[config.mk]
export PLATFORM = ihp-sg13g2
export DESIGN_NAME = reset_sequencer
export DESIGN_NICKNAME = d
export VERILOG_FILES = /design/src/rtl/reset_sequencer_pkg.sv /design/src/rtl/reset_sequencer_reset_sync.sv /design/src/rtl/reset_sequencer.sv
export SDC_FILE = /design/constraint.sdc
export NUM_CORES = 1
export LEC_CHECK = 0
export BUFFER_PORTS_ARGS = -buffer_cell sg13g2_buf_4
export CAP_MARGIN = 10
export CORE_MARGIN = 20
export CORE_UTILIZATION = 40
export DETAILED_ROUTE_END_ITERATION = 8
export MAX_ROUTING_LAYER = Metal4
export RECOVER_POWER = 50
export SETUP_SLACK_MARGIN = 0.02
export SLEW_MARGIN = 20
export SYNTH_ARGS = -nofsm -noshare
export SYNTH_HDL_FRONTEND = slang
export SYNTH_SLANG_ARGS = --single-unit
[constraint.sdc]
create_clock -name CLK -period 1.64 [get_ports CLK]
set_input_delay 0.082 -clock CLK [delete_from_list [all_inputs] [get_ports CLK]]
set_output_delay 0.082 -clock CLK [all_outputs]
set_load 0.02 [all_outputs]
[src/rtl/reset_sequencer_pkg.sv]
// Shared definitions for the reset sequencer: state encoding, default
// timing parameters and small helpers used by the sequencer logic.
package reset_sequencer_pkg;

    localparam int NUM_STAGES          = 3;
    localparam int DEFAULT_HOLD_CYCLES = 10;
    localparam int DEFAULT_ACK_TIMEOUT = 255;
    localparam int CNT_W               = 8;

    typedef enum logic [2:0] {
        HOLD  = 3'd0,
        REL0  = 3'd1,
        REL1  = 3'd2,
        REL2  = 3'd3,
        RUN   = 3'd4,
        FAULT = 3'd5
    } seq_state_t;

    function automatic logic [CNT_W-1:0] sat_inc(input logic [CNT_W-1:0] value);
        logic [CNT_W-1:0] result;
        result = (value == '1) ? value : value + 1'b1;
        return result;
    endfunction

    // Active-low stage reset pattern that belongs to each state.
    function automatic logic [NUM_STAGES-1:0] stage_mask(input seq_state_t s);
        logic [NUM_STAGES-1:0] mask;
        mask = 3'b000;
        case (s)
            REL0:      mask = 3'b001;
            REL1:      mask = 3'b011;
            REL2, RUN: mask = 3'b111;
            default:   mask = 3'b000;
        endcase
        return mask;
    endfunction

endpackage

[src/rtl/reset_sequencer_reset_sync.sv]
// Reset synchroniser: asserts asynchronously, deasserts on the second
// clock edge after the external reset is released.
module reset_sync (
    input  logic CLK,
    input  logic Reset_L,
    output logic rst_n_sync
);

    logic meta;

    always_ff @(posedge CLK or negedge Reset_L) begin
        if (!Reset_L) begin
            meta       <= 1'b0;
            rst_n_sync <= 1'b0;
        end else begin
            meta       <= 1'b1;
            rst_n_sync <= meta;
        end
    end

endmodule

[src/rtl/reset_sequencer.sv]
// Power-on reset sequencer: holds all stages in reset, then releases them
// one at a time, waiting for each stage's init acknowledge before moving on.
module reset_sequencer
    import reset_sequencer_pkg::*;
#(
    parameter int HOLD_CYCLES = DEFAULT_HOLD_CYCLES,
    parameter int ACK_TIMEOUT = DEFAULT_ACK_TIMEOUT
) (
    input  logic                  CLK,
    input  logic                  Reset_L,
    input  logic                  SwReset_Req,
    input  logic [NUM_STAGES-1:0] Init_Done,
    output logic [NUM_STAGES-1:0] Stage_Rst_L,
    output logic                  Sys_Ready,
    output logic                  Fault,
    output logic [2:0]            Seq_State
);

    // Both limits name the counter value seen on the last cycle, so HOLD lasts
    // exactly HOLD_CYCLES cycles and a stage gets exactly ACK_TIMEOUT cycles.
    localparam logic [CNT_W-1:0] HOLD_LAST = CNT_W'(HOLD_CYCLES - 1);
    localparam logic [CNT_W-1:0] WAIT_LAST = CNT_W'(ACK_TIMEOUT - 1);

    logic                  rst_n;
    seq_state_t            state;
    seq_state_t            next_state;
    seq_state_t            advance_state;
    logic [CNT_W-1:0]      hold_cnt;
    logic [CNT_W-1:0]      hold_cnt_next;
    logic [CNT_W-1:0]      wait_cnt;
    logic [CNT_W-1:0]      wait_cnt_next;
    logic                  waiting;
    logic                  ack;

    reset_sync u_reset_sync (
        .CLK        (CLK),
        .Reset_L    (Reset_L),
        .rst_n_sync (rst_n)
    );

    always_comb begin
        next_state    = state;
        advance_state = HOLD;
        hold_cnt_next = '0;
        wait_cnt_next = '0;
        waiting       = 1'b0;
        ack           = 1'b0;

        case (state)
            HOLD: begin
                if (hold_cnt >= HOLD_LAST) next_state = REL0;
                else                       hold_cnt_next = sat_inc(hold_cnt);
            end
            REL0: begin
                waiting       = 1'b1;
                ack           = Init_Done[0];
                advance_state = REL1;
            end
            REL1: begin
                waiting       = 1'b1;
                ack           = Init_Done[1];
                advance_state = REL2;
            end
            REL2: begin
                waiting       = 1'b1;
                ack           = Init_Done[2];
                advance_state = RUN;
            end
            RUN, FAULT: next_state = state;
            default:    next_state = HOLD;
        endcase

        // An acknowledge on the final timeout cycle still counts as success.
        if (waiting) begin
            if (ack)                        next_state = advance_state;
            else if (wait_cnt >= WAIT_LAST) next_state = FAULT;
            else                            wait_cnt_next = sat_inc(wait_cnt);
        end

        if (SwReset_Req) begin
            next_state    = HOLD;
            hold_cnt_next = '0;
            wait_cnt_next = '0;
        end
    end

    // Outputs come from next_state so they flip on the same edge as the state.
    always_ff @(posedge CLK or negedge rst_n) begin
        if (!rst_n) begin
            state       <= HOLD;
            hold_cnt    <= '0;
            wait_cnt    <= '0;
            Stage_Rst_L <= '0;
            Sys_Ready   <= 1'b0;
            Fault       <= 1'b0;
        end else begin
            state       <= next_state;
            hold_cnt    <= hold_cnt_next;
            wait_cnt    <= wait_cnt_next;
            Stage_Rst_L <= stage_mask(next_state);
            Sys_Ready   <= (next_state == RUN);
            Fault       <= (next_state == FAULT);
        end
    end

    assign Seq_State = state;

endmodule

-- Word-level counts from Yosys, hierarchy flattened
Index checks and enable logic that the tools add are counted.
- register bits after elaboration: 26
- word-level logic and storage cells: 49
- add/subtract/negate cells: 2
- $lt $le $gt $ge: 2
- eq/ne operators: 14
- mux-type cells: 19
- reduce and logical (&&, ||, !) cells: 4
- operators by type and width (kind ; count):
    $mux W8 ; 9
    $pmux W3 S3 ; 2
    $add A8 B1 Y8 const B ; 2
    $eq A8 B8 Y1 const B ; 2
    $mux W3 ; 5
    $eq A3 B2 Y1 const B ; 4
    $eq A3 B3 Y1 const B ; 4
    $ge A8 B4 Y1 const B ; 1
    $ge A8 B8 Y1 const B ; 1
    $eq A3 B1 Y1 const B ; 2
    $pmux W3 S2 ; 1
    $ne A5 B5 Y1 const B ; 1
    $reduce_or A5 Y1 ; 1
    $ne A4 B4 Y1 const B ; 1
    $logic_not A3 Y1 ; 1
    $pmux W1 S3 ; 1
    $reduce_or A3 Y1 ; 1
    $reduce_or A2 Y1 ; 1
    $mux W1 ; 1

-- Depth between registers and ports, before layout
Gate-level depths: netlist of the first run.
- depth after elaboration: 10
- gate-level depth with buffers: 7

-- By module
From an unflattened synthesis of the first run, not the netlist that was laid out.
- cell total of the unflattened synthesis: 99
- area, all modules: 1874.2 µm²
- modules (own cells, without submodules) (module ; times used ; cells each ; area each (µm²)):
    reset_sequencer ; 1 ; 96 ; 1769.0
    reset_sync ; 1 ; 3 ; 105.2

-- Worst setup path before layout of the first run
OpenSTA, ideal clock, no wires.
- kind: register to register
- start point: reg state[0], in the netlist Seq_State[0]
- end point: reg Stage_Rst_L[2]
- setup time: 122 ps
- arrival: 1004 ps
- data required time: 1518 ps
- path slack: 514 ps
- stages on the path, launching flop included: 8
- path buffers: 2
- cell sequence: dfrbpq_1 buf_8 mux2_1 mux2_1 or3_1 buf_4 nand2_2 mux2_1
- word-level cells in the longest chain between the ends: 10
- elaborated cells on any way between the ends: 23
- those cells by class: eq/ne (9); mux (10); reduce/logical (4)
- RTL lines (element ; RTL line ; text):
    start: declaration ; reset_sequencer.sv:25 ; seq_state_t state;
    start signal: assignment ; reset_sequencer.sv:97 ; state <= next_state;
    $eq A3 B2 Y1, or another cell as far along ; reset_sequencer.sv:49 ; case (state)
    $reduce_or A5 Y1 (no source line) ; - ;
    $pmux W3 S2 ; reset_sequencer.sv:49 ;
    $mux W3 ; reset_sequencer.sv:76 ; else if (wait_cnt >= WAIT_LAST) next_state = FAULT;
    $mux W3 ; reset_sequencer.sv:75 ; if (ack) next_state = advance_state;
    $mux W3 * ; reset_sequencer.sv:74 ; if (waiting) begin
    $mux W3 * ; reset_sequencer.sv:80 ; if (SwReset_Req) begin
    $eq A3 B3 Y1 or $eq A3 B2 Y1 (tied branches) ; reset_sequencer_pkg.sv:29 ; case (s)
    $reduce_or A2 Y1 ; reset_sequencer_pkg.sv:29 ;
    $pmux W3 S3 * ; reset_sequencer_pkg.sv:29 ;
    end signal: assignment ; reset_sequencer.sv:100 ; Stage_Rst_L <= stage_mask(next_state);
    end: declaration ; reset_sequencer.sv:13 ; output logic [NUM_STAGES-1:0] Stage_Rst_L,
Every way passes the cells marked *; elsewhere a longest branch is shown, timed or not.
A chain may end at the register's enable or synchronous reset.

-- Worst setup path after layout of the first run
- start point: reg state[0], in the netlist Seq_State[0]
- end point: reg wait_cnt[4]
- word-level cells in the longest chain between the ends: 5
- elaborated cells on any way between the ends: 10
- those cells by class: eq/ne (4); mux (5); reduce/logical (1)
- RTL lines (element ; RTL line ; text):
    $eq A3 B2 Y1 or $eq A3 B1 Y1 (tied branches) ; reset_sequencer.sv:49 ;
    $pmux W1 S3 or $reduce_or A3 Y1 (tied branches) ; - ;
    $mux W8 or $mux W1 (tied branches) ; reset_sequencer.sv:75, reset_sequencer.sv:49 ;
    $mux W8 * ; reset_sequencer.sv:74 ;
    $mux W8 * ; reset_sequencer.sv:80 ;
    named net wait_cnt_next[4] ; reset_sequencer.sv:31 ; logic [CNT_W-1:0] wait_cnt_next;
    end signal: assignment ; reset_sequencer.sv:99 ; wait_cnt <= wait_cnt_next;
    end: declaration ; reset_sequencer.sv:30 ; logic [CNT_W-1:0] wait_cnt;
The timed path passes the listed nets; every way through them passes the cells marked *.

==> results of run 1 <==
==> cell usage in the layout (no fill, tap or decap), types with 2 or more instances in the layout <==
master     n
or3_1      2
buf_2      5
buf_4      6
o21ai_1    2
and2_1     3
nand3_1    4
and4_1     2
a21oi_1    6
inv_1      6
buf_1     12
nor3_1     4
nand2_1    6
nand2b_1   3
xor2_1     6
nor2_1    13
dfrbpq_1  22
xnor2_1    3
nor2b_1    3
nand4_1    2
nand3b_1   2
mux2_1     4
==> power by group through the flow <==
stage | Combinational, uW | Sequential, uW | Clock [uW]
finish | 32.1 | 738 | 176
global route | 35.9 | 737 | 203
CTS | 33.4 | 737 | 187
detailed placement | 33.5 | 752 | 0
global placement | 32.7 | 751 | 0
floorplan | 15.7 | 753 | 0
==> sequential cells by signal (all words and copies together), names as in the netlist <==
name / count
Seq_State: 3
u_reset_sync.rst_n_sync: 1
Fault: 1
hold_cnt: 4
Sys_Ready: 1
wait_cnt: 8
u_reset_sync.meta: 1
Stage_Rst_L: 3
==> area by class of cell <==
type,instances,area [um2],area share [%]
clock inverters,2,10.89,0.5245
inverters,4,21.77,1.049
repair buffers,18,174.2,8.392
flip-flops and latches,22,1078,51.92
multi-input cells,71,738.5,35.58
clock buffers,5,45.36,2.185
tie cells,1,7.258,0.3497
==> logic make-up after synthesis <==
logic type / Yosys count
AOI/OAI and AO/OA: 11
muxes: 4
other: 1
buffers and inverters: 7
and+or+nand+nor: 47
xor gates and xnor gates: 9
DFF: 22
==> stage by stage <==
stage	total power (uW)	setup WS [ns]	instances
floorplan	769.0	0.5139	101
global placement	783.6	0.4706	116
detailed placement	785.2	0.4422	116
CTS	957.4	0.3814	123
global route	976.1	0.2799	123
finish	946.4	0.4006	123
==> routing by layer <==
metal	part of all wire [%]	vias to the layer above	global-route usage (%)	routed length, um
Metal5	0	-	-	0
Metal3	41	17	5.406	1171
Metal1	-	399	-	-
Metal2	57	356	9.574	1622
Metal4	2.2	0	0.2011	62
==> critical path, cell delays in order, from the launching register on <==
cell	delay [ns]
dfrbpq_1	0.29
buf_1	0.15
nand2b_1	0.07
mux2_1	0.13
nand3b_1	0.33
nor2_1	0.13
==> worst paths after layout <==
kind,startpoint,endpoint,cells past startpoint
setup / recovery,Seq_State[0],wait_cnt[4],5
hold / removal,SwReset_Req,Seq_State[0],2
setup reg to reg,Seq_State[0],wait_cnt[4],5
hold reg to reg,u_reset_sync.meta,u_reset_sync.rst_n_sync,0
max in group asynchronous,u_reset_sync.rst_n_sync,Seq_State[1],1
min in group asynchronous,Reset_L,u_reset_sync.meta,1
==> results.cfg, run 1 <==
[run_status]
status = completed

[sta]
post-route-period-util_pct = 75.57
drv_slew = 0
tightest_slew_ns = 0.3437
finalHoldViolCount = 0
finalSetupTns_ns = 0
drv_fanout = 0
whs_ns = 0.03346
relSlewSlack_pct = 86.29
period_minus_slack_ns = 1.239
fmax_mhz = 806.8
setup_viol = 0
fin_skew_ns = 0.005063
rsz0062_at_grt = false

[synthesis]
synth_common_cells = dfrbpq_1, nor2_1, a21oi_1, nand2_1, xor2_1
synth_most_common_cell = dfrbpq_1
synth.area.top_cells = dfrbpq_1, nor2_1, xor2_1
synth_area_per_cell_um2 = 18.72
yosysSeqAreaShare_pct = 57.01
synthCells = 101
synth_xor_area_share_pct = 6.910
synth_fp_nets = 107
synth_flop_cell = dfrbpq_1
synthMuxAreaShare_pct = 3.839
synthSimpleGateAreaFrac_pct = 22.46
yosys_register_bits = 22
netlist-cell-type-count = 28
netlist.area_leader.share_pct = 57.01
yosysTopAreaCell = dfrbpq_1
synth_compound_area_share_pct = 5.852
syn_area_um2 = 1891
synth_comb_area_leader = simple AND/OR/NAND/NOR gates
yosysWarnings = 1

[floorplanning]
die_y_um = 108.8
initial_utilization_pct = 43.16
die-area_um2 = 11830
rows = 17
num_io_pins = 14
fp.dieW_um = 108.8
tapCellCount = 0
coreArea_um2 = 4380

[drt]
vias = 772
wl_per_cell_um = 23.22
wl_um = 2856
drcViolationCount = 0
antenna_left = 0
firstDrtPassIters = 4
drt-initial-drc-count = 43
via_per_inst = 6.276

[critical_path]
cp-end-kind = flop
worstPathRequired_ns = 1.69
r2r_slack_ns = 0.40
arrival_ns = 1.29
crit_type = reg -> reg
worstSetupStartpointType = flop
cp_max_fo = 8

[clock_network]
cts_tree = built
clkTransAtPathRegs_ns = 0.07
clk-insertion-delay-late_ns = 0.19
cts_buffers = 5
cts_max_level = 2
cts_sinks = 22
cts_root_buf = buf_2
cts_resized = 0
post-cts-setup-buffers = 0
postCtsHoldBufs = 0
cts.path.max_buffers = 2

[cells_and_area]
fin_area_um2 = 2076
post-route-util_pct = 47.39
final_net_count = 129
area_delta_synth_final_pct = 9.789
final_layout_size_suffix_gt1_share_pct = 9.756
diodes = 0
fillCellCount = 257

[global_routing]
grt_pass1_vias = 774
grt_pass1_wl_um = 4845
antenna_found_initial = 0
grt.overflow.total = 0
grt_max_degree = 9
grt_use_total_pct = 5.096

[pwr]
leakage_uw = 0.1523
seqPwrFrac_pct = 78.0
p_clk_share_pct = 18.6
powerDensity_nw_per_um2 = 455.9
p_sw_share_pct = 14.32
p_int_uw = 810.7
ir_drop_mv = 2.333
power.switching_uw = 135.5
pwr-share-comb_pct = 3.4

[placed_design]
port_buffers = 13
hpwlAfterDp_um = 2172
gp_congestion = 0.6270
placed_area_um2 = 2070

[worst_hold_path]
hp-class = in -> reg

[job]
maxCapViolCount = 0
(Power assumes the default switching activity.)
==> inputs of run 2 (changes only) <==
- clock period: 1.64 -> 1 ns (I/O delays scaled with it)
==> run 2 against run 1 <==
Cell count up 13%. Critical path type unchanged. Global-route usage up 0.22 points. The run now ends with negative setup slack unresolved. Routed wire length up 5.7%. Die area unchanged. Register-to-register slack worse by 0.43 ns.
==> results.cfg, run 2 (synthesis gave the netlist of run 1 again) <==
[clock_network]
cts_max_level = 2
cts_tree = built
cts_root_buf = buf_2
clkTransAtPathRegs_ns = 0.07
cts.path.max_buffers = 2
cts_sinks = 22
cts_buffers = 5
clk-insertion-delay-late_ns = 0.20

[sta]
drv_fanout = 0
tightest_slew_ns = 0.2135
post-route-period-util_pct = 103.3
setup_viol = 4
drv_slew = 0
whs_ns = 0.04376
rsz0062_at_grt = true
setup_ws_ns = -0.03333
fmax_mhz = 967.7
period_minus_slack_ns = 1.033
relSlewSlack_pct = 91.49
finalHoldViolCount = 0
fin_skew_ns = 0.01482

[placed_design]
gp_congestion = 0.6048
port_buffers = 13
dpl_worst_slack_ns = -0.04492
hpwlAfterDp_um = 2315

[run_status]
violations = negative setup slack
status = complete, but fails checks

[global_routing]
grt_max_degree = 9
grt_pass1_vias = 827
metal4_usage_pct = 0
gr-usage-metal2_pct = 10.18
grt.overflow.total = 0
antenna_found_initial = 0
grt_pass1_wl_um = 4932
grt_use_total_pct = 5.313
use_metal3_pct = 5.645
busiest_layer = Metal2

[cells_and_area]
area_delta_synth_final_pct = 19.87
diodes = 0
final_common_cell = dfrbpq_1
final_cell_mix = dfrbpq_1, buf_1, buf_2
fillCellCount = 259
final_layout_size_suffix_gt1_share_pct = 21.58
final_net_count = 144
regMostFlops = wait_cnt
reg_top3 = wait_cnt (8), hold_cnt (4)
largest_reg_flops = 8

[job]
maxCapViolCount = 0

[critical_path]
arrival_ns = 1.11
cp_max_fo = 4
cp-end-kind = flop
worstSetupStartpointType = flop
crit_type = reg -> reg
worstPathRequired_ns = 1.08

[drt]
vias = 792
via_per_inst = 5.698
antenna_left = 0
drcViolationCount = 0
drt-initial-drc-count = 27
wl_um = 3019
wl_per_cell_um = 21.72
firstDrtPassIters = 3

[pwr]
pwr-share-comb_pct = 4.2
p_sw_share_pct = 14.49
powerDensity_nw_per_um2 = 694.8
p_int_uw = 1346
power.switching_uw = 228.2
ir_drop_mv = 3.626
p_clk_share_pct = 19.3
seqPwrFrac_pct = 76.6
leakage_uw = 0.1406

[floorplanning]
rows = 17
coreArea_um2 = 4380
die_y_um = 108.8
num_io_pins = 14
tapCellCount = 0
die-area_um2 = 11830
fp.dieW_um = 108.8
initial_utilization_pct = 43.16

[worst_hold_path]
hp-class = in -> async
[run 2: changes by cell type in the layout (fill, tap and decap cells not counted), sizes merged]
cell,change
buf,+15
dlygate4sd3,+1
[run 2: repair_timing]
| action | 4_1_cts | 5_1_grt |
|---|---|---|
| pin swaps | 5 | 8 |
| setup endpoints to repair | 15 | 13 |
| resized for setup | 1 | 12 |
| setup buffers | 1 | 0 |
| hold buffers | 1 | 0 |
| hold endpoints to repair | 2 | 0 |
[run 2: cell type report]
class | count | area, um2 | share of cell area [%]
timing repair buffer | 33 | 328.4 | 14.49
tie | 1 | 7.258 | 0.3203
clock buffer | 6 | 52.62 | 2.322
clock inverter | 2 | 10.89 | 0.4804
inverter | 4 | 21.77 | 0.9608
sequential | 22 | 1083 | 47.80
multi-input combinational | 71 | 762.0 | 33.63
[run 2: worst max-delay path: stages (launching register included)]
cell      delay, ns
dfrbpq_1       0.20
and4_1         0.16
nand4_1        0.14
or3_1          0.21
buf_1          0.09
nand3_1        0.05
nand2b_1       0.06
[run 2: power by group through the flow]
stage | sequential (uW) | clock [uW] | combinational, uW
global route | 1200 | 347 | 74.2
floorplan | 1240 | 0 | 25.8
detailed placement | 1230 | 0 | 65.3
CTS | 1200 | 320 | 68.0
finish | 1210 | 303 | 65.8
global placement | 1230 | 0 | 62.8
[run 2: metal layers]
metal,share of wire (%),vias to the layer above,wire [um]
Metal1,-,434,-
Metal2,57,356,1715
Metal3,43,2,1301
Metal4,0.066,0,2
Metal5,0,-,0
[run 2: per-stage QoR]
stage	util, %	power (uW)	cell area (um2)	TNS [ns]	std cells
finish	51.74	1575	2266	-0.09091	139
global route	51.74	1625	2266	-0.6588	139
CTS	51.86	1592	2272	-0.1056	139
detailed placement	49.67	1294	2175	-0.1717	129
global placement	49.67	1291	2175	-0.04027	129
floorplan	-	1262	1894	-0.1384	101
[run 2: final timing paths]
kind	startpoint	to	slack, ns	cells past startpoint
worst max-delay path	wait_cnt[3]	Stage_Rst_L[1]	-0.03	6
worst min-delay path	Reset_L	u_reset_sync.rst_n_sync	0.04	1
worst max register to register	wait_cnt[3]	Stage_Rst_L[1]	-0.03	6
worst min register to register	u_reset_sync.meta	u_reset_sync.rst_n_sync	0.20	0
max in group asynchronous	u_reset_sync.rst_n_sync	hold_cnt[0]	0.31	1
min in group CLK	Init_Done[1]	Seq_State[1]	0.15	5
==> inputs of run 3 (changes only) <==
- CORE_UTILIZATION: 40 -> 49
- PLACE_DENSITY: unset -> 0.75
- SKIP_LAST_GASP: unset -> 1
==> run 3 against run 2 <==
The run still ends with negative setup slack unresolved. Sequential share of layout area shrank 1.4 points. Cell count increased by 2.9%. Worst setup slack lost 0.011 ns. Design area increased by 3.0%. First-iteration DRC count rose to 2.9 times the previous value. Via count grew 5.8%. Core utilization grew 15 points. Largest power group unchanged.
==> results.cfg, run 3 (synthesis gave the netlist of run 1 again) <==
[floorplanning]
fp.dieW_um = 102.1
die_y_um = 102.1
die-area_um2 = 10430
initial_utilization_pct = 53.85
tapCellCount = 0
rows = 15
num_io_pins = 14
coreArea_um2 = 3511

[cells_and_area]
regMostFlops = wait_cnt
post-route-util_pct = 66.46
final_cell_mix = buf_1, dfrbpq_1, nor2_2
diodes = 0
final_common_cell = buf_1
final_layout_size_suffix_gt1_share_pct = 20.98
final_net_count = 148
largest_reg_flops = 8
area_delta_synth_final_pct = 23.42
stdcell_count = 143
reg_top3 = wait_cnt (8), hold_cnt (4)

[critical_path]
arrival_ns = 1.12
critPathLaunch = Seq_State[0]
rr_worst_depth = 5
regToRegEndpoint = Stage_Rst_L[0]
r2r_slack_ns = -0.04
worstPathRequired_ns = 1.08
cp_max_fo = 4
cp-end-kind = flop
endpoint = Stage_Rst_L[0]
worstSetupStartpointType = flop
rr_startpoint = Seq_State[0]
crit_type = reg -> reg

[drt]
drt-initial-drc-count = 79
vias = 838
wl_um = 3051
drcViolationCount = 0
antenna_left = 0
wl_per_cell_um = 21.34
firstDrtPassIters = 4
via_per_inst = 5.860

[sta]
relSlewSlack_pct = 91.48
drv_slew = 0
fmax_mhz = 958.0
tightest_slew_ns = 0.2135
post-route-period-util_pct = 104.4
fin_skew_ns = 0.01176
rsz0062_at_grt = true
setup_ws_ns = -0.04385
finalHoldViolCount = 0
drv_fanout = 0
setup_viol = 13
period_minus_slack_ns = 1.044

[worst_hold_path]
hp-class = in -> async

[global_routing]
grt_max_degree = 9
grt_pass1_wl_um = 4953
antenna_found_initial = 0
grt.overflow.total = 0
grt_pass1_vias = 815
grt_use_total_pct = 6.092

[clock_network]
cts_buffers = 5
cts_max_level = 2
clk-insertion-delay-late_ns = 0.20
cts.path.max_buffers = 2
cts_tree = built
cts_sinks = 22
clkTransAtPathRegs_ns = 0.06
cts_root_buf = buf_2

[pwr]
p_int_uw = 1347
leakage_uw = 0.08665
total_power_uw = 1566
pwr-share-comb_pct = 4.1
power.switching_uw = 218.6
ir_drop_mv = 3.542
seqPwrFrac_pct = 77.0
p_sw_share_pct = 13.96
p_clk_share_pct = 18.8
powerDensity_nw_per_um2 = 671.1

[placed_design]
gp_congestion = 0.6048
hpwlAfterDp_um = 2226
place_inst = 130
port_buffers = 13

[run_status]
violations = negative setup slack
status = complete, but fails checks

[job]
maxCapViolCount = 0
## run 3: cell count changes in the layout (fill, tap and decap cells not counted), moves of 2 or more
cell	change
nor2_2	+3
nor2_1	-3
buf_1	+8
buf_8	+2
buf_2	-6
## run 3: power by group through the flow
stage | registers, uW | logic (uW) | clock network (uW)
6_report | 1210 | 64.9 | 295
5_1_grt | 1200 | 72.8 | 342
4_1_cts | 1210 | 65.1 | 307
3_5_place_dp | 1230 | 63.8 | 0
3_3_place_gp | 1230 | 61.9 | 0
2_1_floorplan | 1240 | 25.8 | 0
## run 3: worst min-delay path by stage
stage	depth (start not counted)	slack [ns]	to	start
6_report	1	0.04	u_reset_sync.meta	Reset_L
5_1_grt	1	0.02	u_reset_sync.meta	Reset_L
4_1_cts	2	0.001	Fault	SwReset_Req
3_5_place_dp	0	0.19	u_reset_sync.rst_n_sync	u_reset_sync.meta
3_3_place_gp	0	0.19	u_reset_sync.rst_n_sync	u_reset_sync.meta
2_1_floorplan	1	0.10	Seq_State[0]	SwReset_Req
## run 3: critical path: stages, from the launching register on
cell and delay [ns]:
dfrbpq_2 0.23, mux2_1 0.17, mux2_1 0.13, or3_1 0.21, and2_1 0.10, a21o_1 0.10
## run 3: cell type report
class | instances | area [um2]
Timing Repair Buffer | 37 | 379.2
Inverter | 4 | 21.77
Fill cell | 178 | 1178
Clock inverter | 2 | 10.89
Multi-Input combinational cell | 71 | 778.4
Sequential cell | 22 | 1083
Clock buffer | 6 | 52.62
Tie cell | 1 | 7.258
## run 3: repair_timing
| item | 4_1_cts | 5_1_grt |
|---|---|---|
| hold buffers | 0 | 1 |
| endpoints found under the hold margin | 0 | 3 |
| pin swaps | 6 | 8 |
| setup endpoints to repair | 15 | 16 |
| gates resized for setup | 3 | 12 |
| setup buffers | 2 | 2 |
## run 3: metal layers
| metal | wire length [um] | GRT usage, % | part of all wire, % |
|---|---|---|---|
| Metal2 | 1737 | 11.73 | 57 |
| Metal3 | 1234 | 6.361 | 40 |
| Metal4 | 78 | 0.09200 | 2.6 |
| Metal5 | 0 | - | 0 |
## run 3: per-stage QoR
stage	hold WS [ns]	instance area [um2]	setup TNS (ns)	setup WS (ns)
floorplan	0.1027	1894	-0.1384	-0.07827
global placement	0.1904	2183	-0.01081	-0.007553
detailed placement	0.1860	2183	-0.5545	-0.07320
CTS	0.001394	2281	-0.01216	-0.006368
global route	0.01690	2333	-1.185	-0.1107
finish	0.04395	2333	-0.2185	-0.04385
